[config.mk]
export PLATFORM = ihp-sg13g2
export DESIGN_NAME = spi_reg_bridge
export DESIGN_NICKNAME = d
export VERILOG_FILES = /design/src/rtl/spi_reg_bridge.sv
export SDC_FILE = /design/constraint.sdc
export NUM_CORES = 1
export LEC_CHECK = 0
export ABC_CLOCK_PERIOD_IN_PS = 1000
export BUFFER_PORTS_ARGS = -buffer_cell sg13g2_buf_2
export CAP_MARGIN = 0
export CORE_MARGIN = 25
export CORE_UTILIZATION = 48
export DETAILED_ROUTE_END_ITERATION = 16
export PLACE_DENSITY = 0.77
export SLEW_MARGIN = 0
export SYNTH_ARGS = -nofsm -noshare
export SYNTH_HDL_FRONTEND = slang
export SYNTH_SLANG_ARGS = --single-unit
[constraint.sdc]
create_clock -name clk_i -period 1 [get_ports clk_i]
set_input_delay 0.1 -clock clk_i [delete_from_list [all_inputs] [get_ports clk_i]]
set_output_delay 0.1 -clock clk_i [all_outputs]
set_load 0.01 [all_outputs]
[src/rtl/spi_reg_bridge.sv]
// spi_reg_bridge: bridges an SPI peripheral's async strobes onto a single-beat register bus.
// Ports: clk_i/rst_n_i (sync, active low); SPI side cs_i, per_addr_i, per_data_i, per_wr_i,
//   per_wr_done_o, per_req_i, per_data_o, per_rd_o; register bus bus_addr_o, bus_wdata_o,
//   bus_we_o, bus_re_o, bus_rdata_i, bus_ack_i.
// Option: define SPI_BRIDGE_TIMEOUT_EN to complete a bus cycle after TIMEOUT_CYCLES without ack
//   (reads then return 8'hFF, writes still report done).
module spi_reg_bridge #(
  parameter logic [7:0]  TIMEOUT_CYCLES = 8'd255,
  parameter logic [15:0] FIFO_BASE      = 16'h0024
) (
  input  logic        clk_i,
  input  logic        rst_n_i,
  input  logic        cs_i,
  input  logic [15:0] per_addr_i,
  input  logic [7:0]  per_data_i,
  input  logic        per_wr_i,
  output logic        per_wr_done_o,
  input  logic        per_req_i,
  output logic [7:0]  per_data_o,
  output logic        per_rd_o,
  output logic [15:0] bus_addr_o,
  output logic [7:0]  bus_wdata_o,
  output logic        bus_we_o,
  output logic        bus_re_o,
  input  logic [7:0]  bus_rdata_i,
  input  logic        bus_ack_i
);

  typedef enum logic [1:0] {IDLE, WR, RD, RD_HOLD} state_t;

  state_t      state_q, state_d;
  // [0],[1] synchronizer, [2] history for edge detection
  logic [2:0]  cs_sh_q, cs_sh_d;
  logic [2:0]  wr_sh_q, wr_sh_d;
  logic [2:0]  rq_sh_q, rq_sh_d;
  logic [1:0]  off_q, off_d;
  logic        pend_q, pend_d;
  logic        abort_q, abort_d;
  logic [15:0] addr_q, addr_d;
  logic [7:0]  wdata_q, wdata_d;
  logic        we_q, we_d;
  logic        re_q, re_d;
  logic [7:0]  pdata_q, pdata_d;
  logic        prd_q, prd_d;
  logic        done_q, done_d;
`ifdef SPI_BRIDGE_TIMEOUT_EN
  logic [7:0]  tmo_q, tmo_d;
  logic        tmo_hit;
`endif

  logic        cs_sync, cs_rise;
  logic        wr_rise;
  logic        rq_sync, rq_rise;
  logic        in_fifo;
  logic [15:0] tgt_addr;
  logic        done_tx;
  logic        discard;
  logic [7:0]  rdat;

  assign cs_sync = cs_sh_q[1];
  assign cs_rise = cs_sh_q[1] & ~cs_sh_q[2];
  assign wr_rise = wr_sh_q[1] & ~wr_sh_q[2];
  assign rq_sync = rq_sh_q[1];
  assign rq_rise = rq_sh_q[1] & ~rq_sh_q[2];

  // FIFO window addresses are non-incrementing
  assign in_fifo  = (per_addr_i - FIFO_BASE) < 16'd4;
  assign tgt_addr = in_fifo ? per_addr_i
                            : per_addr_i + {14'd0, off_q};

  // a cs rise during the bus cycle drops its result
  assign discard = abort_q | cs_rise;

  always_comb begin
    done_tx = bus_ack_i;
    rdat    = bus_rdata_i;
`ifdef SPI_BRIDGE_TIMEOUT_EN
    tmo_hit = ({1'b0, tmo_q} + 9'd1) >= {1'b0, TIMEOUT_CYCLES};
    if (!bus_ack_i && tmo_hit) begin
      done_tx = 1'b1;
      rdat    = 8'hFF;
    end
`endif
  end

  always_comb begin
    cs_sh_d = {cs_sh_q[1:0], cs_i};
    wr_sh_d = {wr_sh_q[1:0], per_wr_i};
    rq_sh_d = {rq_sh_q[1:0], per_req_i};
    state_d = state_q;
    off_d   = off_q;
    pend_d  = pend_q;
    abort_d = abort_q;
    addr_d  = addr_q;
    wdata_d = wdata_q;
    we_d    = we_q;
    re_d    = re_q;
    pdata_d = pdata_q;
    prd_d   = prd_q;
    done_d  = 1'b0;
`ifdef SPI_BRIDGE_TIMEOUT_EN
    tmo_d   = tmo_q;
`endif

    unique case (state_q)
      IDLE: begin
`ifdef SPI_BRIDGE_TIMEOUT_EN
        tmo_d = 8'd0;
`endif
        abort_d = 1'b0;
        if (wr_rise) begin
          state_d = WR;
          addr_d  = tgt_addr;
          wdata_d = per_data_i;
          we_d    = 1'b1;
          if (rq_rise) pend_d = 1'b1;
        end else if (rq_rise || pend_q) begin
          state_d = RD;
          addr_d  = tgt_addr;
          re_d    = 1'b1;
          pend_d  = 1'b0;
        end
      end
      WR: begin
`ifdef SPI_BRIDGE_TIMEOUT_EN
        tmo_d = tmo_q + 8'd1;
`endif
        if (rq_rise) pend_d = 1'b1;
        if (cs_rise) abort_d = 1'b1;
        if (done_tx) begin
          we_d    = 1'b0;
          state_d = IDLE;
          if (!discard) begin
            done_d = 1'b1;
            off_d  = off_q + 2'd1;
          end
        end
      end
      RD: begin
`ifdef SPI_BRIDGE_TIMEOUT_EN
        tmo_d = tmo_q + 8'd1;
`endif
        if (cs_rise) abort_d = 1'b1;
        if (done_tx) begin
          re_d = 1'b0;
          if (discard) begin
            state_d = IDLE;
          end else begin
            pdata_d = rdat;
            prd_d   = 1'b1;
            off_d   = off_q + 2'd1;
            state_d = RD_HOLD;
          end
        end
      end
      RD_HOLD: begin
        if (!rq_sync) begin
          prd_d   = 1'b0;
          state_d = IDLE;
        end
      end
      default: state_d = IDLE;
    endcase

    if (cs_sync) begin
      off_d  = 2'd0;
      pend_d = 1'b0;
    end
  end

  always_ff @(posedge clk_i) begin
    if (!rst_n_i) begin
      state_q <= IDLE;
      cs_sh_q <= 3'd0;
      wr_sh_q <= 3'd0;
      rq_sh_q <= 3'd0;
      off_q   <= 2'd0;
      pend_q  <= 1'b0;
      abort_q <= 1'b0;
      addr_q  <= 16'd0;
      wdata_q <= 8'd0;
      we_q    <= 1'b0;
      re_q    <= 1'b0;
      pdata_q <= 8'h00;
      prd_q   <= 1'b0;
      done_q  <= 1'b0;
`ifdef SPI_BRIDGE_TIMEOUT_EN
      tmo_q   <= 8'd0;
`endif
    end else begin
      state_q <= state_d;
      cs_sh_q <= cs_sh_d;
      wr_sh_q <= wr_sh_d;
      rq_sh_q <= rq_sh_d;
      off_q   <= off_d;
      pend_q  <= pend_d;
      abort_q <= abort_d;
      addr_q  <= addr_d;
      wdata_q <= wdata_d;
      we_q    <= we_d;
      re_q    <= re_d;
      pdata_q <= pdata_d;
      prd_q   <= prd_d;
      done_q  <= done_d;
`ifdef SPI_BRIDGE_TIMEOUT_EN
      tmo_q   <= tmo_d;
`endif
    end
  end

  assign bus_addr_o    = addr_q;
  assign bus_wdata_o   = wdata_q;
  assign bus_we_o      = we_q;
  assign bus_re_o      = re_q;
  assign per_data_o    = pdata_q;
  assign per_rd_o      = prd_q;
  assign per_wr_done_o = done_q;

endmodule
Word level (Yosys, flattened, before mapping)
Index checks and enable logic that the tools add are counted.
Word-level totals
  register bits: 51
  input port bits: 38
  output and inout port bits: 36
  word-level logic and storage cells: 86
Cells by class
  add/subtract/negate cells: 3
  magnitude comparators: 1
  equal/unequal tests: 12
  muxes and demuxes: 27
  bitwise gates (word level): 9
  reductions and logical operators: 20
Operator list (number)
  16-bit 2-to-1 mux: 3
  16-bit by 2-bit adder with 16-bit output: 1
  16-bit by 3-bit less-than comparator with 1-bit output, second input constant: 1
  16-bit by 6-bit subtractor with 16-bit output, second input constant: 1
  2-bit inequality test, second input constant: 7
  1-bit 2-to-1 mux: 12
  2-bit 2-to-1 mux: 6
  3-bit AND reduction: 4
  4-bit AND reduction: 3
  1-bit one-hot mux with 2 select lines: 5
  2-bit nonzero test: 5
  2-bit one-hot mux with 4 select lines: 1
  2-bit AND reduction: 4
  1-bit NOT: 5
  2-bit equality test, second input constant: 2
  2-bit OR reduction: 2
  1-bit bitwise AND: 3
  3-bit inequality test, second input constant: 1
  2-bit by 1-bit adder with 2-bit output, second input constant: 1
  2-bit by 1-bit equality test with 1-bit output, second input constant: 1
  2-bit logical NOT: 1
  2-bit by 1-bit inequality test with 1-bit output, second input constant: 1
  1-bit logical OR: 1
  1-bit OR: 1

Logic depth before layout (Yosys ltp)
Gate-level depths: netlist of run 1.
  depth in word-level cells: 6
  mapped depth: 7
  mapped depth without buffers: 5

Worst setup path after synthesis of run 1
Ideal clock, no wire load.
  path kind: reg-to-reg
  start: register off_q[0]
  end: register addr_q[14], in the netlist bus_addr_o[14]
  setup time: 122 ps
  arrival: 847 ps
  data required time: 878 ps
  slack: 30 ps
  stages on the path, launching flop included: 7
  buffers on the path: 1
  clock period less this slack: 970 ps
  cells stage by stage: dfrbpq_1 -> and3_1 -> a22oi_1 -> buf_4 -> nor3_1 -> xnor2_1 -> o21ai_1
Between the ends
  word-level cells in the longest chain between the ends: 4
RTL lines
  from (decl): RTL line 36  | logic [1:0] off_q, off_d;
  from (signal assigned): RTL line 177  | off_q <= 2'd0;
  from (signal assigned): RTL line 195  | off_q <= off_d;
  16-bit by 2-bit adder with 16-bit output *: RTL line 69  | : per_addr_i + {14'd0, off_q};
  16-bit 2-to-1 mux *: RTL line 68  | assign tgt_addr = in_fifo ? per_addr_i
  16-bit 2-to-1 mux: RTL line 117  | end else if (rq_rise || pend_q) begin
  16-bit 2-to-1 mux *: RTL line 111  | if (wr_rise) begin
  to (signal assigned): RTL line 198  | addr_q <= addr_d;
  to (decl): RTL line 39  | logic [15:0] addr_q, addr_d;
Every way passes the cells marked *; elsewhere a longest branch is shown, timed or not. The select of a mux whose other input is x is not followed.
A chain may end at the register's enable or synchronous reset.

Worst setup path in the final report of run 1
  start: register rq_sh_q[1]
  end: register addr_q[12], in the netlist bus_addr_o[12]
Between the ends
  word-level cells in the longest chain between the ends: 4
RTL lines
  from (decl): RTL line 35  | logic [2:0] rq_sh_q, rq_sh_d;
  from (signal assigned): RTL line 194  | rq_sh_q <= rq_sh_d;
  1-bit bitwise AND: RTL line 64  | assign rq_rise = rq_sh_q[1] & ~rq_sh_q[2];
  1-bit logical OR: RTL line 117
  2-bit nonzero test (no line)
  2-bit AND reduction (no line)
Every way passes these cells.

==> metrics.csv, run 1 <==
metric,value,unit
io_buffers,73,
ys_warn_count,1,
place.gp.congestion,0.559,
setup_tns,-86.2,ps
cts_max_level,3,
synthFlopType,dfrbpq_1,
stdcell_count,437,
cts_buffers,9,
dr_wl_metal4,316,um
drc,0,
grt_usage,0.0594,
firstDrtPassIters,4,
drv_fanout,0,
place_hpwl,7.79,mm
ys_top_cells_by_area,"dfrbpq_1 (54%), a21oi_1 (5.5%), xnor2_1 (5.3%)",
antennaDiodeCount,0,
syn_inst,271,
hold_slack,42.5,ps
critical_path_arrival,1140,ps
clock-skew-final,6.66,ps
synth_seq_cells,51,
synth.distinct_cells,33,
min-delay-path-class,primary input to flop,
rows,25,
finalCritPeriodShare,1.04,
seq_area,2500,sq um
die_y,148,um
max_clock_freq,957,MHz
p_leak,225,nW
drt_iter0_drc,98,
cp_max_fo,5,
violations,negative setup slack,
drt-total-wl,9.60,mm
p_per_area,715,nW/um^2
synth_common_cells,"dfrbpq_1 (51), a21oi_1 (28), nand2_1 (27)",
cts_sinks,51,
boundaryPins,74,
cts_tree,built,
layout_setup_ws,-45.0,ps
vias,2259,
synth_most_common_cell,dfrbpq_1,
grt_setup_unrepaired,yes,
cts_buffer_depth,2,
synth.avg_cell_area,17.2,sq um
worstPathRequired,1100,ps
fin_util,0.662,
start_util,0.502,
cp-start-kind,flop,
wl_per_cell,22.0,um
die_w,148,um
worstMarginPinSlew,189,ps
multi_input_area,1960,sq um
die_area,22000,sq um
hold_violations,0,
design.core.area,9250,sq um
antenna_found_initial,0,
insertion_delay,230,ps
grt_pass1_wl,14.5,mm
period_needed,1040,ps
max-cap-violations,0,
place_ws,-45.1,ps
grt_pass1_vias,2313,
ant_nets,0,
end_kind,flop,
grt_max_degree,9,
status,finished with violations,
synthDominantCellAreaShare,0.537,
overflow,0,
drive_gt1_frac,0.265,
synthToLayoutAreaGrowth,31.7,%
drt-metal2-wl,5.05,mm
setup_viol,3,
synth_area,4650,sq um
drv_slew,0,
yosysTopAreaCell,dfrbpq_1,
slew_headroom,0.925,
critPathKind,flop to flop,
root_buffer,buf_4,
vdd_drop_max,4.83,mV
fill_cells,476,
ys_seq_area_frac,0.537,
tap_cells,0,
metal3_length,4.23,mm
nets,472,
place_inst,412,
clk_pin_slew,50,ps
drt-vias-per-instance,5.17,
==> critical path: stages, from the launching register on <==
cell	delay, ps
dfrbpq_1	180
nor2b_2	90
nor2_2	110
a21o_1	180
buf_1	140
nand3_1	140
o21ai_1	70
==> per-stage QoR <==
step,total power (W),area (sq um)
4_1_cts,0.00437,5950
2_1_floorplan,0.00336,5010
6_report,0.00438,6120
3_5_place_dp,0.00360,5780
5_1_grt,0.00459,6120
3_3_place_gp,0.00358,5780
==> per-layer routing <==
layer | global-route usage | share of wire
Metal2 | 0.150 | 0.53
Metal3 | 0.0939 | 0.44
Metal4 | 0 | 0.033
Metal5 | 0 | 0
==> worst paths after layout <==
kind / from / endpoint / slack [ps] / cells past startpoint
hold reg to reg: wr_sh_q[0] / wr_sh_q[1] / 260 / 1
setup / recovery: rq_sh_q[1] / bus_addr_o[12] / -40 / 6
setup reg to reg: rq_sh_q[1] / bus_addr_o[12] / -40 / 6
hold / removal: bus_rdata_i[4] / per_data_o[4] / 40 / 3
==> cell families after synthesis <==
group,after synthesis,synth area share
flip-flops,51,0.537
AO/OA/AOI/OAI,60,0.123
other,1,0.00156
XOR/XNOR,19,0.0593
buffers and inverters,26,0.0468
AND/OR/NAND/NOR,114,0.232
==> layout by cell type (no fill, tap or decap), types with 2 or more instances in the layout <==
cell,count
buf_2,78
tiehi,51
dfrbpq_1,48
buf_1,29
o21ai_1,26
a21oi_1,26
nand2_1,25
nand3_1,25
xnor2_1,17
inv_1,16
buf_4,14
nand2b_1,13
and2_1,12
nor2_1,7
nor3_1,5
nor4_2,4
nor2b_2,3
nand2_2,3
a21oi_2,3
and4_1,3
and3_1,3
nor3_2,3
dfrbpq_2,3
dlygate4sd3_1,3
nor2_2,2
a21o_1,2
nand4_1,2
xor2_1,2
nor4_1,2
a221oi_1,2
==> state kept, by name, summed over array words and instances (netlist names), 2 cells and up <==
register     cells
per_data_o       8
bus_wdata_o      8
cs_sh_q          3
rq_sh_q          3
state_q          2
wr_sh_q          3
off_q            2
bus_addr_o      16
==> where the power goes <==
group          switching [W]  internal (W)
combinational       0.000337      0.000279
sequential         0.0000576       0.00294
clock               0.000420      0.000347
==> what timing repair did <==
action	4_1_cts	5_1_grt
hold buffers	0	3
hold endpoints to repair	0	3
pin swaps	2	12
setup endpoints to repair	5	33
setup buffers	1	8
resized for setup	2	18
==> area by class of cell <==
cell class / instances / area share
multi-input cells: 193 / 0.320
clock inverters: 5 / 0.00444
repair buffers: 116 / 0.174
flip-flops and latches: 51 / 0.409
clock buffers: 9 / 0.0213
tie cells: 51 / 0.0604
inverters: 12 / 0.0110
Note: power is estimated with default switching activity, not from simulation.
==> run 2: changes to the inputs <==
--- a/config.mk
+++ b/config.mk
@@ -10,6 +10,8 @@
 export CAP_MARGIN = 0
+export CELL_PAD_IN_SITES_DETAIL_PLACEMENT = 1
+export CELL_PAD_IN_SITES_GLOBAL_PLACEMENT = 1
 export CORE_MARGIN = 25
-export CORE_UTILIZATION = 48
+export CORE_UTILIZATION = 38
 export DETAILED_ROUTE_END_ITERATION = 16
-export PLACE_DENSITY = 0.77
+export PLACE_DENSITY = 0.78
 export SLEW_MARGIN = 0
==> constraint.sdc (replaced) <==
create_clock -name clk_i -period 1 [get_ports clk_i]
set_input_delay 0.3 -clock clk_i [delete_from_list [all_inputs] [get_ports clk_i]]
set_output_delay 0.3 -clock clk_i [all_outputs]
set_load 0.01 [all_outputs]
==> metrics.csv, run 2 (same netlist as run 1, synthesis figures left out) <==
metric,value,unit
end_kind,flop,
place_inst,434,
cp-start-kind,flop,
drv_fanout,0,
vdd_drop_max,7.56,mV
grt_pass1_wl,16.9,mm
drc,0,
slowest_stage,dfrbpq_2,
vias,2276,
wl_per_cell,23.6,um
r2r_slack,-20,ps
hp-start,per_wr_i,
cts_sinks,51,
grt_pass1_vias,2586,
die_w,161,um
final_cell_mix,"buf_2 (90), tiehi (51), dfrbpq_1 (49)",
cp_cell_sequence,"a21o_1, a22oi_1, buf_8, buf_8, nor3_2, xnor2_1, o21ai_1",
ant_nets,0,
drt-metal2-wl,6.05,mm
drv_slew,0,
io_buffers,73,
total_power,0.00446,W
drt-total-wl,10.6,mm
layout_setup_ws,-18.5,ps
metal3_length,4.39,mm
layout_commonest_cell,buf_2,
die_area,25800,sq um
place.gp.congestion,0.530,
setup_tns,-24.3,ps
cts_buffers,9,
design.core.area,11600,sq um
rows,28,
dr_wl_metal4,154,um
clock-skew-final,9.41,ps
cts_tree,built,
critical_path_arrival,1120,ps
boundaryPins,74,
cts_buffer_depth,2,
place_hpwl,8.80,mm
cts_max_level,3,
drt_iter0_drc,110,
antennaDiodeCount,0,
clk_pin_slew,50,ps
tap_cells,0,
firstDrtPassIters,4,
drive_gt1_frac,0.296,
nets,484,
drt-vias-per-instance,5.07,
hold_violations,0,
largest_reg_flops,16,
max_clock_freq,982,MHz
worst_r2r_startpoint,off_q[0],
place_area,5990,sq um
cp_num_buf_inv,2,
worstMarginPinSlew,198,ps
grt_setup_unrepaired,yes,
synthToLayoutAreaGrowth,34.9,%
period_needed,1020,ps
crit_top_cell,buf_8,
stdcell_count,449,
p_leak,320,nW
reg2reg_to,bus_addr_o[11],
p_per_area,711,nW/um^2
die_y,161,um
finalCritPeriodShare,1.02,
overflow,0,
grt_usage,0.0570,
insertion_delay,230,ps
holdPathStages,2,
violations,negative setup slack,
slew_headroom,0.921,
ctsHoldBuffers,0,
worst-r2r-cell-count,7,
path_delay_family,compound AO/OA/AOI/OAI gates,
worstPathRequired,1100,ps
status,finished with violations,
min_to,wr_sh_q[0],
final_area,6270,sq um
cp_max_fo,7,
root_buffer,buf_4,
critPathKind,flop to flop,
cpPeakStageDelay,200,ps
max-cap-violations,0,
antenna_found_initial,0,
grt_max_degree,9,
setup_viol,3,
min-delay-path-class,primary input to flop,
start_util,0.400,
[run 2: cell count changes in the layout (fill, tap and decap cells not counted), moves of 2 or more]
cell / change
dlygate4sd3_1: -3
buf_2: +12
buf_8: +4
buf_1: +2
nor3_2: +2
nor3_1: -2
buf_4: -3
[run 2: metal layers]
metal | GRT usage | vias up | share of wire
Metal1 | - | 1265 | -
Metal3 | 0.0854 | 28 | 0.41
Metal4 | 0.00104 | 0 | 0.015
Metal5 | 0 | - | 0
Metal2 | 0.149 | 983 | 0.57
[run 2: worst max-delay path by stage]
| stage | end | cells past startpoint | start |
|---|---|---|---|
| after floorplan | bus_addr_o[15] | 5 | per_addr_i[8] |
| after global placement | bus_addr_o[15] | 7 | per_addr_i[4] |
| after detailed placement | bus_addr_o[15] | 7 | per_addr_i[4] |
| final | bus_addr_o[11] | 7 | off_q[0] |
| after CTS | bus_addr_o[11] | 7 | off_q[0] |
| after global routing | bus_addr_o[11] | 7 | off_q[1] |
[run 2: where the power goes]
| group | switching (W) | internal [W] | total (W) |
|---|---|---|---|
| clock network | 0.000462 | 0.000348 | 0.000810 |
| logic | 0.000355 | 0.000301 | 0.000656 |
| registers | 0.0000547 | 0.00294 | 0.00299 |
| total | 0.000872 | 0.00358 | 0.00446 |
[run 2: stage by stage]
stage	setup WS [ps]	hold WS, ps	utilization
final	-18.5	225	0.539
after global routing	-97.1	192	0.539
after CTS	-22.6	211	0.530
after detailed placement	-220	256	0.515
after global placement	-174	250	0.515
after floorplan	-50.3	249	-
[run 2: cell type report]
cell class              instances  area, sq um
inverters                      12         68.9
tie cells                      51          370
fillers                       830         5370
repair buffers                128         1190
clock buffers                   9          131
clock inverters                 5         27.2
flip-flops and latches         51         2500
multi-input cells             193         1980
[run 2: repair_timing]
action	in CTS	in global routing
setup endpoints to repair	6	35
pin swaps	3	7
gates resized for setup	2	21
setup buffers	1	0
[run 2: worst register-to-register path: cells and delay by family (launching register included)]
family / cells / stage delay (ps)
AO/OA/AOI/OAI: 3 / 360
buffers and inverters: 2 / 210
flip-flops: 1 / 200
XOR/XNOR: 1 / 100
AND/OR/NAND/NOR: 1 / 30
==> run 3: changes to the inputs <==
- ABC_AREA: not set -> 1
- BUFFER_PORTS_ARGS: -buffer_cell sg13g2_buf_2 -> not set
- CORE_UTILIZATION: 38 -> 43
- DONT_BUFFER_PORTS: not set -> 1
- PLACE_DENSITY: 0.78 -> 0.77
==> metrics.csv, run 3 <==
metric,value,unit
status,finished with violations,
violations,negative setup slack,
synth_common_cells,"dfrbpq_1 (51), inv_1 (50), a21oi_1 (46)",
synthFlopType,dfrbpq_1,
wl_per_cell,25.5,um
io_buffers,0,
insertion_delay,230,ps
clock-skew-final,6.55,ps
tap_cells,0,
hold_violations,0,
synthToLayoutAreaGrowth,26.6,%
critical_path_arrival,1560,ps
max-cap-violations,0,
seq_area,2510,sq um
clk_pin_slew,50,ps
drive_gt1_frac,0.169,
final_cell_mix,"tiehi (51), buf_1 (48), inv_1 (47)",
multi_input_area,1690,sq um
slew_headroom,0.903,
drv_fanout,0,
synth_seq_cells,51,
grt_pass1_wl,14.9,mm
power_frac_seq,0.674,
yosysTopAreaCell,dfrbpq_1,
power.switching,0.00109,W
p_per_area,877,nW/um^2
drt_iter0_drc,66,
place_inst,363,
cts_max_level,3,
ys_seq_area_frac,0.566,
firstDrtPassIters,4,
internal_power,0.00381,W
worstMarginPinSlew,242,ps
fill_cells,707,
grt_usage,0.0575,
path_delay_family,simple AND/OR/NAND/NOR gates,
ys_warn_count,1,
start_util,0.446,
max_clock_freq,692,MHz
end_kind,flop,
slowest_stage,dfrbpq_2,
rows,26,
place_ws,-560,ps
root_buffer,buf_4,
grt_max_degree,43,
grt_pass1_vias,2106,
ant_nets,0,
grt_setup_unrepaired,yes,
ys_top_cells_by_area,"dfrbpq_1 (57%), a21oi_1 (9.5%), o21ai_1 (7.4%)",
synth.distinct_cells,25,
layout_setup_ws,-444,ps
p_leak,249,nW
cts_tree,built,
cp_num_cells,11,
drv_slew,0,
boundaryPins,74,
cts_buffer_depth,2,
vias,2032,
nets,432,
p_sw_frac,0.222,
synth.avg_cell_area,15.8,sq um
cp_num_buf_inv,0,
cp_cell_sequence,"nand2_2, o21ai_1, nand4_1, nor3_2, nand4_1, nor3_2, nand2_2, nor2_2, nand3_1, nor2b_1, nor2b_2",
pwr-share-comb,0.160,
overflow,0,
hold_slack,152,ps
drt-total-wl,10.1,mm
cts_sinks,51,
design.core.area,9910,sq um
layout_commonest_cell,tiehi,
setup_tns,-3020,ps
syn_inst,280,
die_w,151,um
cpPeakStageDelay,200,ps
power_frac_clock,0.166,
total_power,0.00490,W
ctsHoldBuffers,0,
place.gp.congestion,0.497,
holdPathStages,2,
setup_viol,13,
die_area,22900,sq um
cp_max_fo,3,
vdd_drop_max,9.11,mV
drt-vias-per-instance,5.12,
place_hpwl,7.74,mm
synthDominantCellAreaShare,0.566,
worstPathRequired,1110,ps
stdcell_count,397,
largest_reg_flops,16,
worst-r2r-cell-count,11,
synth_area,4410,sq um
antennaDiodeCount,0,
period_needed,1440,ps
critPathKind,flop to flop,
drc,0,
min-delay-path-class,primary input to flop,
die_y,151,um
cp-start-kind,flop,
antenna_found_initial,0,
finalCritPeriodShare,1.44,
cts_buffers,9,
synth_most_common_cell,dfrbpq_1,
[run 3: cells by family (layout without fill, tap and decap cells)]
kind of cell / after synthesis / in the layout / synth area share
AO/OA/AOI/OAI: 84 / 84 / 0.174
flip-flops: 51 / 51 / 0.566
other: 1 / 51 / 0.00164
AND/OR/NAND/NOR: 74 / 74 / 0.148
buffers and inverters: 60 / 127 / 0.0781
XOR/XNOR: 10 / 10 / 0.0329
[run 3: cell type report]
cell class,instances,share of cell area
sequential,51,0.449
multi-input combinational,168,0.303
timing repair buffer,62,0.101
tie,51,0.0663
inverter,51,0.0526
clock buffer,9,0.0234
clock inverter,5,0.00487
[run 3: repair_timing]
action                                  4_1_cts  5_1_grt
setup buffers                                 6       20
endpoints found under the setup margin       24       35
pin swaps                                     5       21
resized for setup                             8       31
endpoints found under the hold margin         0        0
[run 3: power by group through the flow]
| stage | Clock, W | Combinational, W | Sequential [W] |
|---|---|---|---|
| after global routing | 0.000921 | 0.000883 | 0.00333 |
| after floorplan | 0 | 0.000415 | 0.00327 |
| after CTS | 0.000847 | 0.000650 | 0.00331 |
| after global placement | 0 | 0.000599 | 0.00334 |
| final | 0.000813 | 0.000786 | 0.00330 |
| after detailed placement | 0 | 0.000627 | 0.00334 |
[run 3: per-stage QoR]
stage / cell area (sq um) / utilization
after global routing: 5590 / 0.564
after floorplan: 4830 / -
final: 5590 / 0.564
after CTS: 5350 / 0.540
after detailed placement: 5140 / 0.519
after global placement: 5140 / 0.519
[run 3: worst paths after layout]
| kind | slack (ps) | to | start |
|---|---|---|---|
| min | 150 | wr_sh_q[0] | per_wr_i |
| max reg2reg | -440 | bus_addr_o[15] | off_q[0] |
| max | -440 | bus_addr_o[15] | off_q[0] |
| min reg2reg | 260 | wr_sh_q[1] | wr_sh_q[0] |
[run 3: per-layer routing]
metal	wire length [um]	track usage	vias to the layer above
Metal5	0	0	-
Metal4	68	0	0
Metal3	3890	0.0818	19
Metal2	6170	0.157	877
Metal1	-	-	1136
[run 3: worst register-to-register path, stage by stage, from the launching register on]
cell      delay [ps]
dfrbpq_2         200
nand2_2           50
o21ai_1          120
nand4_1          150
nor3_2           110
nand4_1          170
nor3_2           150
nand2_2           80
nor2_2            70
nand3_1           80
nor2b_1          100
nor2b_2           40
